[config.mk]
export PLATFORM = ihp-sg13g2
export DESIGN_NAME = sd_card_cmd_responder
export DESIGN_NICKNAME = d
export VERILOG_FILES = /design/src/rtl/sd_card_cmd_responder.sv
export SDC_FILE = /design/constraint.sdc
export NUM_CORES = 1
export LEC_CHECK = 0
export ABC_AREA = 1
export BUFFER_PORTS_ARGS = -buffer_cell sg13g2_buf_4
export CAP_MARGIN = 15
export CORE_UTILIZATION = 25
export CTS_CLUSTER_DIAMETER = 120
export CTS_CLUSTER_SIZE = 6
export DETAILED_ROUTE_END_ITERATION = 16
export GPL_TIMING_DRIVEN = 0
export SLEW_MARGIN = 20
export SYNTH_ARGS = -nofsm -noshare
export SYNTH_HDL_FRONTEND = slang
export SYNTH_SLANG_ARGS = --single-unit
[constraint.sdc]
create_clock -name clock -period 1.95 [get_ports clock]
set_clock_uncertainty 0.2 [all_clocks]
set_input_delay 0 -clock clock [delete_from_list [all_inputs] [get_ports clock]]
set_output_delay 0 -clock clock [all_outputs]
set_load 0.01 [all_outputs]
[src/rtl/sd_card_cmd_responder.sv]
`default_nettype none
// ============================================================================
// Module      : sd_card_cmd_responder
// Description : Card-side SD CMD-line endpoint. Receives 48-bit host commands
//               on cmd_pin_in, validates transmission/end bits and CRC7,
//               reports good commands, then (optionally) returns an R1, R2
//               or R3 response on cmd_pin_out after NCR cycles.
// Ports       : clock       - sole clock, one CMD bit per rising edge
//               reset       - synchronous, active-high
//               cmd_pin_in  - host-driven CMD line (idles high)
//               cmd_pin_out - card-driven CMD bit (1 when not driving)
//               cmd_oe      - high while cmd_pin_out drives the line
//               cmd_valid   - one-cycle pulse, good command received
//               cmd_index   - index of the last good command
//               cmd_arg     - argument of the last good command
//               rsp_type    - 00 none, 01 R1, 10 R2, 11 R3 (sampled on cmd_valid)
//               rsp_data    - response payload (sampled on cmd_valid)
//               crc_err     - one-cycle pulse, command CRC7 mismatch
//               frame_err   - one-cycle pulse, transmission/end bit wrong
//               busy        - high in every state except IDLE
// Revision    : 1.0 - initial release
// ============================================================================
module sd_card_cmd_responder #(
    parameter int NCR = 2
) (
    input  logic         clock,
    input  logic         reset,
    input  logic         cmd_pin_in,
    output logic         cmd_pin_out,
    output logic         cmd_oe,
    output logic         cmd_valid,
    output logic [5:0]   cmd_index,
    output logic [31:0]  cmd_arg,
    input  logic [1:0]   rsp_type,
    input  logic [127:0] rsp_data,
    output logic         crc_err,
    output logic         frame_err,
    output logic         busy
);

    localparam logic [2:0] c_ST_IDLE  = 3'd0;
    localparam logic [2:0] c_ST_RX    = 3'd1;
    localparam logic [2:0] c_ST_CHECK = 3'd2;
    localparam logic [2:0] c_ST_WAIT  = 3'd3;
    localparam logic [2:0] c_ST_TX    = 3'd4;

    localparam int c_WAIT_W = (NCR > 2) ? $clog2(NCR) : 1;
    // CHECK is cycle t, WAIT spans t+1..t+NCR-1, TX starts at t+NCR.
    localparam logic [c_WAIT_W-1:0] c_WAIT_LOAD = c_WAIT_W'(NCR - 2);

    localparam logic [7:0] c_RX_LAST_IDX = 8'd46;
    localparam logic [7:0] c_TX_R1_IDX   = 8'd47;
    localparam logic [7:0] c_TX_R2_IDX   = 8'd135;
    localparam logic [7:0] c_CRC_LO_IDX  = 8'd8;
    localparam logic [7:0] c_R2_HDR_IDX  = 8'd127;

    logic [2:0]          r_state;
    logic [2:0]          w_state_nxt;
    logic [7:0]          r_bit_cnt;     // frame bit index currently on the line
    logic [45:0]         r_rx_shift;    // received frame bits [46:1]
    logic [6:0]          r_rx_crc;
    logic                r_cmd_valid;
    logic                r_crc_err;
    logic                r_frame_err;
    logic [5:0]          r_cmd_index;
    logic [31:0]         r_cmd_arg;
    logic [c_WAIT_W-1:0] r_wait_cnt;
    logic [127:0]        r_tx_shift;    // header + payload, MSB first
    logic [6:0]          r_tx_crc;
    logic                r_tx_r2;
    logic                r_tx_r3;
    logic                w_tx_bit;
    logic                w_rx_frame_bad;
    logic                w_rx_crc_bad;

    function automatic logic [6:0] f_crc7_next(input logic [6:0] crc, input logic din);
        logic fb;
        fb = crc[6] ^ din;
        return {crc[5:0], fb} ^ {3'b000, fb, 3'b000};
    endfunction

    // Evaluated in the final RX cycle: bit 46 sits in r_rx_shift[45], the
    // received CRC field [7:1] in r_rx_shift[6:0], the end bit is on the pin.
    assign w_rx_frame_bad = ~r_rx_shift[45] | ~cmd_pin_in;
    assign w_rx_crc_bad   = (r_rx_shift[6:0] != r_rx_crc);

    // ------------------------------------------------------------------
    // State register
    // ------------------------------------------------------------------
    always_ff @(posedge clock) begin
        if (reset) begin
            r_state <= c_ST_IDLE;
        end else begin
            r_state <= w_state_nxt;
        end
    end

    // ------------------------------------------------------------------
    // Next-state logic
    // ------------------------------------------------------------------
    always_comb begin
        w_state_nxt = r_state;
        case (r_state)
            c_ST_IDLE:  if (!cmd_pin_in) w_state_nxt = c_ST_RX;
            c_ST_RX:    if (r_bit_cnt == 8'd0) w_state_nxt = c_ST_CHECK;
            c_ST_CHECK: begin
                if (r_cmd_valid && (rsp_type != 2'b00)) w_state_nxt = c_ST_WAIT;
                else                                    w_state_nxt = c_ST_IDLE;
            end
            c_ST_WAIT:  if (r_wait_cnt == '0) w_state_nxt = c_ST_TX;
            c_ST_TX:    if (r_bit_cnt == 8'd0) w_state_nxt = c_ST_IDLE;
            default:    w_state_nxt = c_ST_IDLE;
        endcase
    end

    // ------------------------------------------------------------------
    // Output logic
    // ------------------------------------------------------------------
    always_comb begin
        if (r_bit_cnt >= c_CRC_LO_IDX)  w_tx_bit = r_tx_shift[127];
        else if (r_bit_cnt != 8'd0)     w_tx_bit = r_tx_r3 | r_tx_crc[6]; // R3 CRC field is all ones
        else                            w_tx_bit = 1'b1;                  // end bit

        cmd_oe      = (r_state == c_ST_TX);
        cmd_pin_out = (r_state == c_ST_TX) ? w_tx_bit : 1'b1;
        busy        = (r_state != c_ST_IDLE);
    end

    assign cmd_valid = r_cmd_valid;
    assign crc_err   = r_crc_err;
    assign frame_err = r_frame_err;
    assign cmd_index = r_cmd_index;
    assign cmd_arg   = r_cmd_arg;

    // ------------------------------------------------------------------
    // Datapath: receive shifter, CRC engines, result pulses, TX shifter
    // ------------------------------------------------------------------
    always_ff @(posedge clock) begin
        if (reset) begin
            r_bit_cnt   <= '0;
            r_rx_shift  <= '0;
            r_rx_crc    <= '0;
            r_cmd_valid <= 1'b0;
            r_crc_err   <= 1'b0;
            r_frame_err <= 1'b0;
            r_cmd_index <= '0;
            r_cmd_arg   <= '0;
            r_wait_cnt  <= '0;
            r_tx_shift  <= '0;
            r_tx_crc    <= '0;
            r_tx_r2     <= 1'b0;
            r_tx_r3     <= 1'b0;
        end else begin
            r_cmd_valid <= 1'b0;
            r_crc_err   <= 1'b0;
            r_frame_err <= 1'b0;
            case (r_state)
                c_ST_IDLE: begin
                    if (!cmd_pin_in) begin
                        // Start bit (frame bit 47) is 0, so with a zero seed it
                        // leaves the CRC unchanged and need not be shifted in.
                        r_rx_shift <= '0;
                        r_rx_crc   <= '0;
                        r_bit_cnt  <= c_RX_LAST_IDX;
                    end
                end
                c_ST_RX: begin
                    r_rx_shift <= {r_rx_shift[44:0], cmd_pin_in};
                    if (r_bit_cnt >= c_CRC_LO_IDX) begin
                        r_rx_crc <= f_crc7_next(r_rx_crc, cmd_pin_in);
                    end
                    if (r_bit_cnt == 8'd0) begin
                        // Results are registered so the pulses and the new
                        // index/argument all appear together in CHECK.
                        if (w_rx_frame_bad) begin
                            r_frame_err <= 1'b1;
                        end else if (w_rx_crc_bad) begin
                            r_crc_err <= 1'b1;
                        end else begin
                            r_cmd_valid <= 1'b1;
                            r_cmd_index <= r_rx_shift[44:39];
                            r_cmd_arg   <= r_rx_shift[38:7];
                        end
                    end else begin
                        r_bit_cnt <= r_bit_cnt - 8'd1;
                    end
                end
                c_ST_CHECK: begin
                    if (r_cmd_valid && (rsp_type != 2'b00)) begin
                        r_wait_cnt <= c_WAIT_LOAD;
                        r_tx_crc   <= '0;
                        r_tx_r2    <= (rsp_type == 2'b10);
                        r_tx_r3    <= (rsp_type == 2'b11);
                        if (rsp_type == 2'b10) begin
                            r_tx_shift <= {8'h3F, rsp_data[127:8]};
                            r_bit_cnt  <= c_TX_R2_IDX;
                        end else begin
                            r_tx_shift <= {2'b00,
                                           (rsp_type == 2'b11) ? 6'h3F : r_cmd_index,
                                           rsp_data[31:0], 88'd0};
                            r_bit_cnt  <= c_TX_R1_IDX;
                        end
                    end
                end
                c_ST_WAIT: begin
                    r_wait_cnt <= r_wait_cnt - 1'b1;
                end
                c_ST_TX: begin
                    if (r_bit_cnt >= c_CRC_LO_IDX) begin
                        r_tx_shift <= {r_tx_shift[126:0], 1'b0};
                        // R2 CRC excludes its 8-bit header.
                        if (!r_tx_r2 || (r_bit_cnt <= c_R2_HDR_IDX)) begin
                            r_tx_crc <= f_crc7_next(r_tx_crc, r_tx_shift[127]);
                        end
                    end else if (r_bit_cnt != 8'd0) begin
                        r_tx_crc <= {r_tx_crc[5:0], 1'b0};
                    end
                    if (r_bit_cnt != 8'd0) begin
                        r_bit_cnt <= r_bit_cnt - 8'd1;
                    end
                end
                default: begin
                end
            endcase
        end
    end

endmodule
`default_nettype wire

==> results of run 1 <==
report_power, final:
part | internal (mW) | switching [mW]
registers | 7.04 | 0.112
clock network | 4.24 | 1.76
logic | 0.832 | 1.11
total | 12.1 | 2.98
what timing repair did:
item                                    CTS  global route
setup buffers                             3             3
hold buffers                            144             0
pin swaps                                 2             2
resized for setup                        34             8
endpoints found under the hold margin   150             0
endpoints found under the setup margin  160           129
placed cells by master (no fill, tap or decap), drive strengths merged:
| cell type | count |
|---|---|
| nand2b | 7 |
| a22oi | 46 |
| and2 | 2 |
| o21ai | 70 |
| nor4 | 2 |
| a21oi | 281 |
| nand3b | 65 |
| nand3 | 9 |
| nand2 | 259 |
| buf | 481 |
| a21o | 1 |
| tiehi | 243 |
| xor2 | 1 |
| dfrbpq | 243 |
| nor2 | 335 |
| nor3 | 19 |
| nor2b | 10 |
| nand4 | 1 |
| xnor2 | 12 |
| inv | 100 |
| dlygate4sd3 | 144 |
worst min path at each step:
stage	from	end	depth (start not counted)
global route	rsp_type[1]	r_tx_r3$_SDFFE_PP0P_	4
floorplan	rsp_data[8]	r_tx_shift[0]$_SDFFE_PP0P_	2
CTS	rsp_type[1]	r_tx_r3$_SDFFE_PP0P_	4
finish	r_tx_shift[81]$_SDFFE_PP0P_	r_tx_shift[81]$_SDFFE_PP0P_	2
global placement	rsp_data[8]	r_tx_shift[0]$_SDFFE_PP0P_	3
detailed placement	rsp_type[0]	r_tx_r3$_SDFFE_PP0P_	3
stage by stage:
stage / hold slack [ps] / power (mW) / setup TNS (ps) / setup slack (ps) / instance area (sq um)
4_1_cts: 42.7 / 15.1 / 0 / 15.6 / 33300
3_3_place_gp: 6.34 / 8.74 / 0 / 90.2 / 27300
3_5_place_dp: 14.2 / 8.88 / -61750 / -570 / 28200
6_report: 101 / 15.1 / 0 / 137 / 33300
2_1_floorplan: -85.5 / 8.24 / 0 / 605 / 24800
5_1_grt: 75.0 / 15.6 / -0.573 / -0.573 / 33300
logic make-up (layout without fill, tap and decap cells):
logic type,Yosys count,after routing
other cells,1,243
xor+xnor,13,13
flops,243,243
buf+inv,222,725
compound gates,398,398
simple gates,709,709
flip-flops by register name, indices dropped and copies added (netlist names):
signal	count
r_rx_crc	7
cmd_index	6
r_tx_r2	1
frame_err	1
crc_err	1
r_state	3
cmd_arg	32
r_wait_cnt	1
r_bit_cnt	8
cmd_valid	1
r_rx_shift	46
r_tx_shift	128
r_tx_r3	1
r_tx_crc	7
worst max-delay path, cell delays in order (launching register included):
cell      delay (ps)
dfrbpq_1         220
inv_2             60
nand3_1           40
buf_2            100
buf_8            100
inv_4             50
nand2_1           70
nand2_2           80
inv_4             70
buf_4            130
buf_4            140
buf_4            120
buf_4            120
nor2_1            40
a21oi_1           90
nor2_1            50
layer usage:
metal   track usage, %  vias to the layer above
Metal5               0                        -
Metal4           0.235                        6
Metal3            10.9                      335
Metal2            16.2                     5521
Metal1               -                     6623
cell type report:
cell class | count | area [sq um]
Timing Repair Buffer | 444 | 5920
Buffer | 124 | 1050
Multi-Input combinational cell | 1120 | 9540
Tie cell | 243 | 1760
Inverter | 98 | 552
Clock buffer | 57 | 2590
Sequential cell | 243 | 11900
Clock inverter | 2 | 12.7
Fill cell | 5674 | 57100
==> run metrics, run 1 <==
maximum vdd ir drop 8670 uV; pin count of the biggest net entering global routing 11; number of global-route vias before repair 13000; clk sinks 243; pins over their slew limit 0; mux cell area share after synthesis 0%; status finished clean; WL Metal4 2290 microns; Max Freq 551 MHz; total core area 90400 sq um; Setup crit start kind flop; synth top area cells dfrbpq_1 52%, a21oi_1 11%, nor2_1 10%; Antenna diodes 0; Fin. Hold Viols 0; critical path type reg -> reg; largest area contributor in the netlist dfrbpq_1; Critical Path End Type flop; fin cells 2331; Compound-Gate Fraction of Synth Area 16.1%; GR Util All Layers 6.70%; DR vias/cell 5.36; largest family of logic cells by synthesized area simple AND/OR/NAND/NOR gates; CTS tree built; antenna violations before repair 0; post-synth cell types 29; period utilization 93.0%; Syn Inst Count 1586; Seq/Total Area, Yosys 51.7%; RR Endpoint r_tx_shift[18]$_SDFFE_PP0P_; die height 338 microns; CP required 1890 ps; top-count cell post-synth nor2_1; pwr dens 453 nW/um^2; worst path arrival time 1760 ps; r2r startpoint r_state[0]$_SDFFE_PP0P_; Nets 2457; reg-to-reg slack, setup 140 ps; share of the synthesized area in the top cell type 51.7%; first-pass GRT wire length 90300 microns; detailed router's first-iteration violation count 659; GRT Residual Overflow 0; CTS clk-pin slew, worst paths 20 ps; Tap Count 0; max-fanout violation count 0; worst-path fanout max 8; DRT Metal2 WL 30800 microns; setup violators final 0; Inst Count DP 2121; CTS root buffer buf_16; wire per inst 25.5 microns; Slew @ Worst Pin 303 ps; YS warnings 1; die width 338 microns; P&R area growth vs syn 44.7%; minimum clock period 1810 ps; die footprint 115000 sq um; Worst setup startpoint r_state[0]$_SDFFE_PP0P_; RSZ-0062 raised after global routing yes; Vias 12500; post-route ant nets 0; Rows 79; IO Count 177; Worst slew margin 87.9%; maxcap violations 0; Mapped Avg Cell Area 14.5 sq um; worst min path class reg -> reg; global placer's final weighted congestion 0.534; I/O Buffers 175; top sig layer Metal5; Clk Latency, worst-skew pair 270 ps; synthesized area 23000 sq um; number of remaining DRC errors 0; Routed WL 59500 microns; Starting Density 25.5%; DR pass1 iterations 6; R2R depth 15; xor-xnor portion of the synthesized cell area 0.820%; Core Util, Final 36.8%; DR WL Metal3 26500 microns; post-synthesis simple-gate area fraction 24.5%; CTS buffer count 50; share of layout cells above drive strength 1 13.3%; clock tree buffer depth 3; top cells by count, synth 331 x nor2_1, 281 x a21oi_1, 256 x nand2_1, 243 x dfrbpq_1, 94 x inv_1; Leak 3810 nW; DP HPWL 45500 microns; ys flop type dfrbpq_1; flop and latch count out of synthesis 243; worst setup path endpoint r_tx_shift[18]$_SDFFE_PP0P_; H-Tree Depth 3
Power figures use the tool's default switching activity.
==> run 2, diff against run 1 <==
--- a/config.mk
+++ b/config.mk
@@ -15,3 +15,4 @@
 export GPL_TIMING_DRIVEN = 0
-export SLEW_MARGIN = 20
+export PLACE_DENSITY = 0.48
+export SLEW_MARGIN = 25
 export SYNTH_ARGS = -nofsm -noshare
--- a/constraint.sdc
+++ b/constraint.sdc
@@ -4,2 +4,2 @@
 set_output_delay 0 -clock clock [all_outputs]
-set_load 0.01 [all_outputs]
+set_load 0.05 [all_outputs]
==> run 2 against run 1 <==
Compared with the run above: power grew 0.36%; setup slack worse by 3.3 ps; count of clock-buffer cells in the layout did not move; global-route usage down 0.092 points; routed wire length fell by 2.1%; clock power is 0.8% higher; die area is the same; critical path type unchanged; largest cell class unchanged.
==> run metrics, run 2 (synthesized netlist as in run 1, its figures left out) <==
Setup crit start kind flop; Reg with most FFs r_tx_shift; minimum clock period 1820 ps (+3.35 ps); DR pass1 iterations 4 (-2); pins over their slew limit 0 (unchanged); total core area 90400 sq um (unchanged); WP buf/inv 4 (-5); GR Util All Layers 6.61% (-0.092 points); RSZ-0062 raised after global routing no; Critical Path End Type flop; Antenna diodes 0 (unchanged); Slew @ Worst Pin 340 ps (+36.7 ps); worst path arrival time 1770 ps (about the same); max-fanout violation count 0 (unchanged); most common cell after layout, fill and taps aside nor2_1; Most Used Layer, Global Route Metal2; pwr dens 455 nW/um^2 (+0.40%); Min Hold Slack 99.3 ps (-1.77 ps); H-Tree Depth 3 (unchanged); storage element area 11900 sq um (about the same); global placer's final weighted congestion 0.513 (-4.0%); GRT Residual Overflow 0 (unchanged); R2R depth 8 (-7); maxcap violations 0 (unchanged); first-pass GRT wire length 89100 microns (-1.3%); Worst slew margin 86.4% (-1.5 points); status finished clean; clk sinks 243 (unchanged); CTS clk-pin slew, worst paths 20 ps (about the same); I/O Buffers 175 (unchanged); setup violators final 0 (unchanged); post-route ant nets 0 (unchanged); Leak 3770 nW (-0.85%); critical path type reg -> reg; Metal4 global-route usage 0.0954% (-0.14 points); Vias 12000 (-3.7%); share of layout cells above drive strength 1 13.7% (+0.35 points); P&R area growth vs syn 44.7% (about the same); period utilization 93.2% (+0.17 points); GR Util Metal2 16.1% (-0.17 points); Most common cell on crit path dlygate4sd3_1; IO Count 177 (unchanged); Max Freq 550 MHz (-0.18%); die height 338 microns (unchanged); CTS root buffer buf_16; most frequent cells in the layout 331 x nor2_1, 280 x a21oi_1, 256 x nand2_1, 243 x tiehi, 241 x dfrbpq_1; worst min path class reg -> reg; Rows 79 (unchanged); Fin Setup TNS 0 ps (unchanged); Routed WL 58300 microns (-2.1%); Metal3 Usage GRT 10.8% (-0.084 points); worst hold stages 2 (unchanged); clock tree buffer depth 3 (unchanged); Nets 2455 (-0.081%); Core Util, Final 36.8% (about the same); DR vias/cell 5.16 (-3.6%); number of flip-flops in the largest register 128 (unchanged); number of global-route vias before repair 12700 (-2.6%); pin count of the biggest net entering global routing 9 (-2); antenna violations before repair 0 (unchanged); die footprint 115000 sq um (unchanged); CTS tree built; reg-to-reg slack, setup 130 ps (about the same); Starting Density 25.5% (unchanged); CP required 1910 ps (+20 ps); Worst path max stage delay 380 ps (+160 ps); Filler cells 5838 (+2.9%); area of the multi-input gates 9540 sq um (unchanged); crit path cell chain inv_2 -> nand3b_1 -> inv_1 -> nand2b_2 -> a21oi_1 -> dlygate4sd3_1 -> nor3_1 -> dlygate4sd3_1; DP HPWL 45400 microns (about the same); wire per inst 25.0 microns (-2.0%); detailed router's first-iteration violation count 615 (-6.7%); Fin. Hold Viols 0 (unchanged); Top delay family on crit path buffers and inverters; worst-path fanout max 5 (-3); maximum vdd ir drop 8590 uV (-0.97%); CTS buffer count 50 (unchanged); critical path depth 8 (-7); number of remaining DRC errors 0 (unchanged); Tap Count 0 (unchanged); Clk Latency, worst-skew pair 280 ps (about the same); critical-path cell with the highest stage delay dlygate4sd3_1; die width 338 microns (unchanged)
-- run 2: power by group --
group          internal, mW  total, mW  switching (mW)
registers              7.04       7.15           0.108
logic                 0.832       1.95            1.12
clock network          4.24       6.05            1.81
-- run 2: routing by layer --
layer | vias up | wire (microns)
Metal4 | 0 | 822
Metal3 | 121 | 26500
Metal1 | 6606 | -
Metal2 | 5302 | 31000
Metal5 | - | 0
-- run 2: through the flow --
stage | power, mW | setup slack [ps] | instance area [sq um] | instances
4_1_cts | 15.2 | 3.90 | 33200 | 2323
6_report | 15.2 | 133 | 33300 | 2329
3_3_place_gp | 8.82 | 123 | 27300 | 2003
3_5_place_dp | 8.93 | -543 | 28200 | 2122
5_1_grt | 15.7 | 11.8 | 33300 | 2329
2_1_floorplan | 8.26 | 549 | 24800 | 1828
-- run 2: cell type report --
cell class,instances,area share (%)
repair buffers,442,17.7
plain buffers,124,3.18
flip-flops and latches,243,35.7
clock inverters,2,0.0381
tie cells,243,5.29
multi-input cells,1120,28.6
clock buffers,57,7.76
inverters,98,1.66
-- run 2: timing repair --
item                                   in CTS  in global routing
setup endpoints to repair                 159                137
gates resized for setup                    39                 16
endpoints found under the hold margin     154                  0
hold buffers                              139                  0
pin swaps                                   1                  4
setup buffers                               3                  6
-- run 2: final timing paths --
path	start	end
setup reg to reg	r_state[0]$_SDFFE_PP0P_	r_tx_r3$_SDFFE_PP0P_
hold / removal	r_tx_shift[47]$_SDFFE_PP0P_	r_tx_shift[47]$_SDFFE_PP0P_
setup / recovery	r_state[0]$_SDFFE_PP0P_	r_tx_r3$_SDFFE_PP0P_
hold reg to reg	r_tx_shift[47]$_SDFFE_PP0P_	r_tx_shift[47]$_SDFFE_PP0P_
-- run 2: tightest hold or removal path: stages, from the launching register on --
cell      delay, ps
dfrbpq_1        170
a21oi_1          60
nor2_1           30
==> run 3, diff against run 2 <==
Settings changed: RECOVER_POWER from default to 100.
==> run 3 against run 2 <==
Compared with the run above: maximum frequency rose by 0.39%; routed wire length rose by 0.16%; clock power is essentially flat; first-iteration DRC count is 7.2% lower; die area is the same; hold slack hardly changed; combinational power hardly changed; sequential power about the same; count of clock-buffer cells in the layout stayed put; setup slack improved by 7.1 ps.
==> run metrics, run 3 (synthesized netlist as in run 1, its figures left out) <==
period utilization 92.8% (-0.36 points); Worst path max stage delay 380 ps (about the same); worst-path fanout max 5 (unchanged); Setup crit start kind flop; die width 338 microns (unchanged); antenna violations before repair 0 (unchanged); Reg with most FFs r_tx_shift; post-route ant nets 0 (unchanged); Top delay family on crit path buffers and inverters; GR Util All Layers 6.61% (unchanged); worst path arrival time 1770 ps (about the same); Most common cell on crit path dlygate4sd3_1; Core Util, Final 36.4% (-0.42 points); worst min path class reg -> reg; wire per inst 25.1 microns (+0.16%); Worst slew margin 86.0% (-0.45 points); minimum clock period 1810 ps (-7.06 ps); clk sinks 243 (unchanged); global placer's final weighted congestion 0.513 (unchanged); Vias 12100 (+0.37%); crit path cell chain inv_2 -> nand3b_1 -> inv_1 -> nand2b_2 -> a21oi_1 -> dlygate4sd3_1 -> nor3_1 -> dlygate4sd3_1; CTS buffer count 50 (unchanged); Leak 3780 nW (+0.27%); Routed WL 58400 microns (+0.16%); Rows 79 (unchanged); DR pass1 iterations 5 (+1); WP buf/inv 4 (unchanged); number of global-route vias before repair 12700 (unchanged); CTS tree built; Starting Density 25.5% (unchanged); clock tree buffer depth 3 (unchanged); status finished clean; I/O Buffers 175 (unchanged); total core area 90400 sq um (unchanged); critical-path cell with the highest stage delay dlygate4sd3_1; IO Count 177 (unchanged); number of flip-flops in the largest register 128 (unchanged); number of remaining DRC errors 0 (unchanged); H-Tree Depth 3 (unchanged); share of layout cells above drive strength 1 11.1% (-2.6 points); RSZ-0062 raised after global routing no; Min Hold Slack 99.4 ps (+0.170 ps); first-pass GRT wire length 89100 microns (unchanged); CTS clk-pin slew, worst paths 20 ps (about the same); pwr dens 460 nW/um^2 (+1.1%); pin count of the biggest net entering global routing 9 (unchanged); max-fanout violation count 0 (unchanged); WL Metal4 793 microns (-3.5%); CP required 1910 ps (about the same); Tap Count 0 (unchanged); Antenna diodes 0 (unchanged); DRT Metal2 WL 31000 microns (about the same); pins over their slew limit 0 (unchanged); setup violators final 0 (unchanged); Max Freq 553 MHz (+0.39%); Slew @ Worst Pin 351 ps (+11.2 ps); die footprint 115000 sq um (unchanged); die height 338 microns (unchanged); critical path type reg -> reg; CTS root buffer buf_16; reg-to-reg slack, setup 140 ps (about the same); DR WL Metal3 26600 microns (+0.45%); Nets 2455 (unchanged); P&R area growth vs syn 43.0%; DP HPWL 45400 microns (unchanged); Critical Path End Type flop; maxcap violations 0 (unchanged); maximum vdd ir drop 8570 uV (-0.28%); Fin Setup TNS 0 ps (unchanged); Clk Latency, worst-skew pair 280 ps (about the same); Fin. Hold Viols 0 (unchanged); detailed router's first-iteration violation count 571 (-7.2%); most frequent cells in the layout 331 x nor2_1, 280 x a21oi_1, 256 x nand2_1, 243 x buf_1, 243 x tiehi; DR vias/cell 5.18 (+0.37%); most common cell after layout, fill and taps aside nor2_1; GRT Residual Overflow 0 (unchanged)
-- run 3: metal layers --
layer	part of all wire [%]	track usage, %	up-vias
Metal1	-	-	6606
Metal2	53	16.1	5339
Metal3	46	10.8	128
Metal4	1.4	0.0954	0
Metal5	0	0	-
-- run 3: worst paths after layout --
kind / from / cells past startpoint / end
max: r_state[0]$_SDFFE_PP0P_ / 8 / r_tx_r3$_SDFFE_PP0P_
min: r_tx_shift[47]$_SDFFE_PP0P_ / 2 / r_tx_shift[47]$_SDFFE_PP0P_
max reg2reg: r_state[0]$_SDFFE_PP0P_ / 8 / r_tx_r3$_SDFFE_PP0P_
min reg2reg: r_tx_shift[47]$_SDFFE_PP0P_ / 2 / r_tx_shift[47]$_SDFFE_PP0P_
-- run 3: worst reg2reg max path: cells and delay by family, from the launching register on --
kind / cells / stage delay (ps)
compound gates: 1 / 80
buf+inv: 4 / 910
flops: 1 / 200
simple gates: 3 / 300
-- run 3: cell type report --
type	instances	area (sq um)
clock buffers	57	2590
plain buffers	124	998
clock inverters	2	12.7
fillers	5872	57500
inverters	98	552
flip-flops and latches	243	11900
repair buffers	442	5580
tie cells	243	1760
multi-input cells	1120	9540
-- run 3: report_power, final --
group / internal [mW] / switching (mW) / total, mW
clock network: 4.24 / 1.81 / 6.05
registers: 7.04 / 0.108 / 7.15
logic: 0.817 / 1.12 / 1.94
-- run 3: timing repair --
action,CTS,global route
pin swaps,1,4
gates resized for setup,39,16
hold endpoints to repair,154,0
hold buffers,139,0
endpoints found under the setup margin,159,137
gates cloned,0,0
setup buffers,3,6
-- run 3: per-stage QoR --
step	area [sq um]	worst slack, ps	total power, mW	std cells
CTS	33200	3.90	15.2	2323
floorplan	24800	549	8.26	1828
global placement	27300	123	8.82	2003
finish	32900	140	15.1	2329
detailed placement	28200	-543	8.93	2122
global route	32900	5.38	15.7	2329
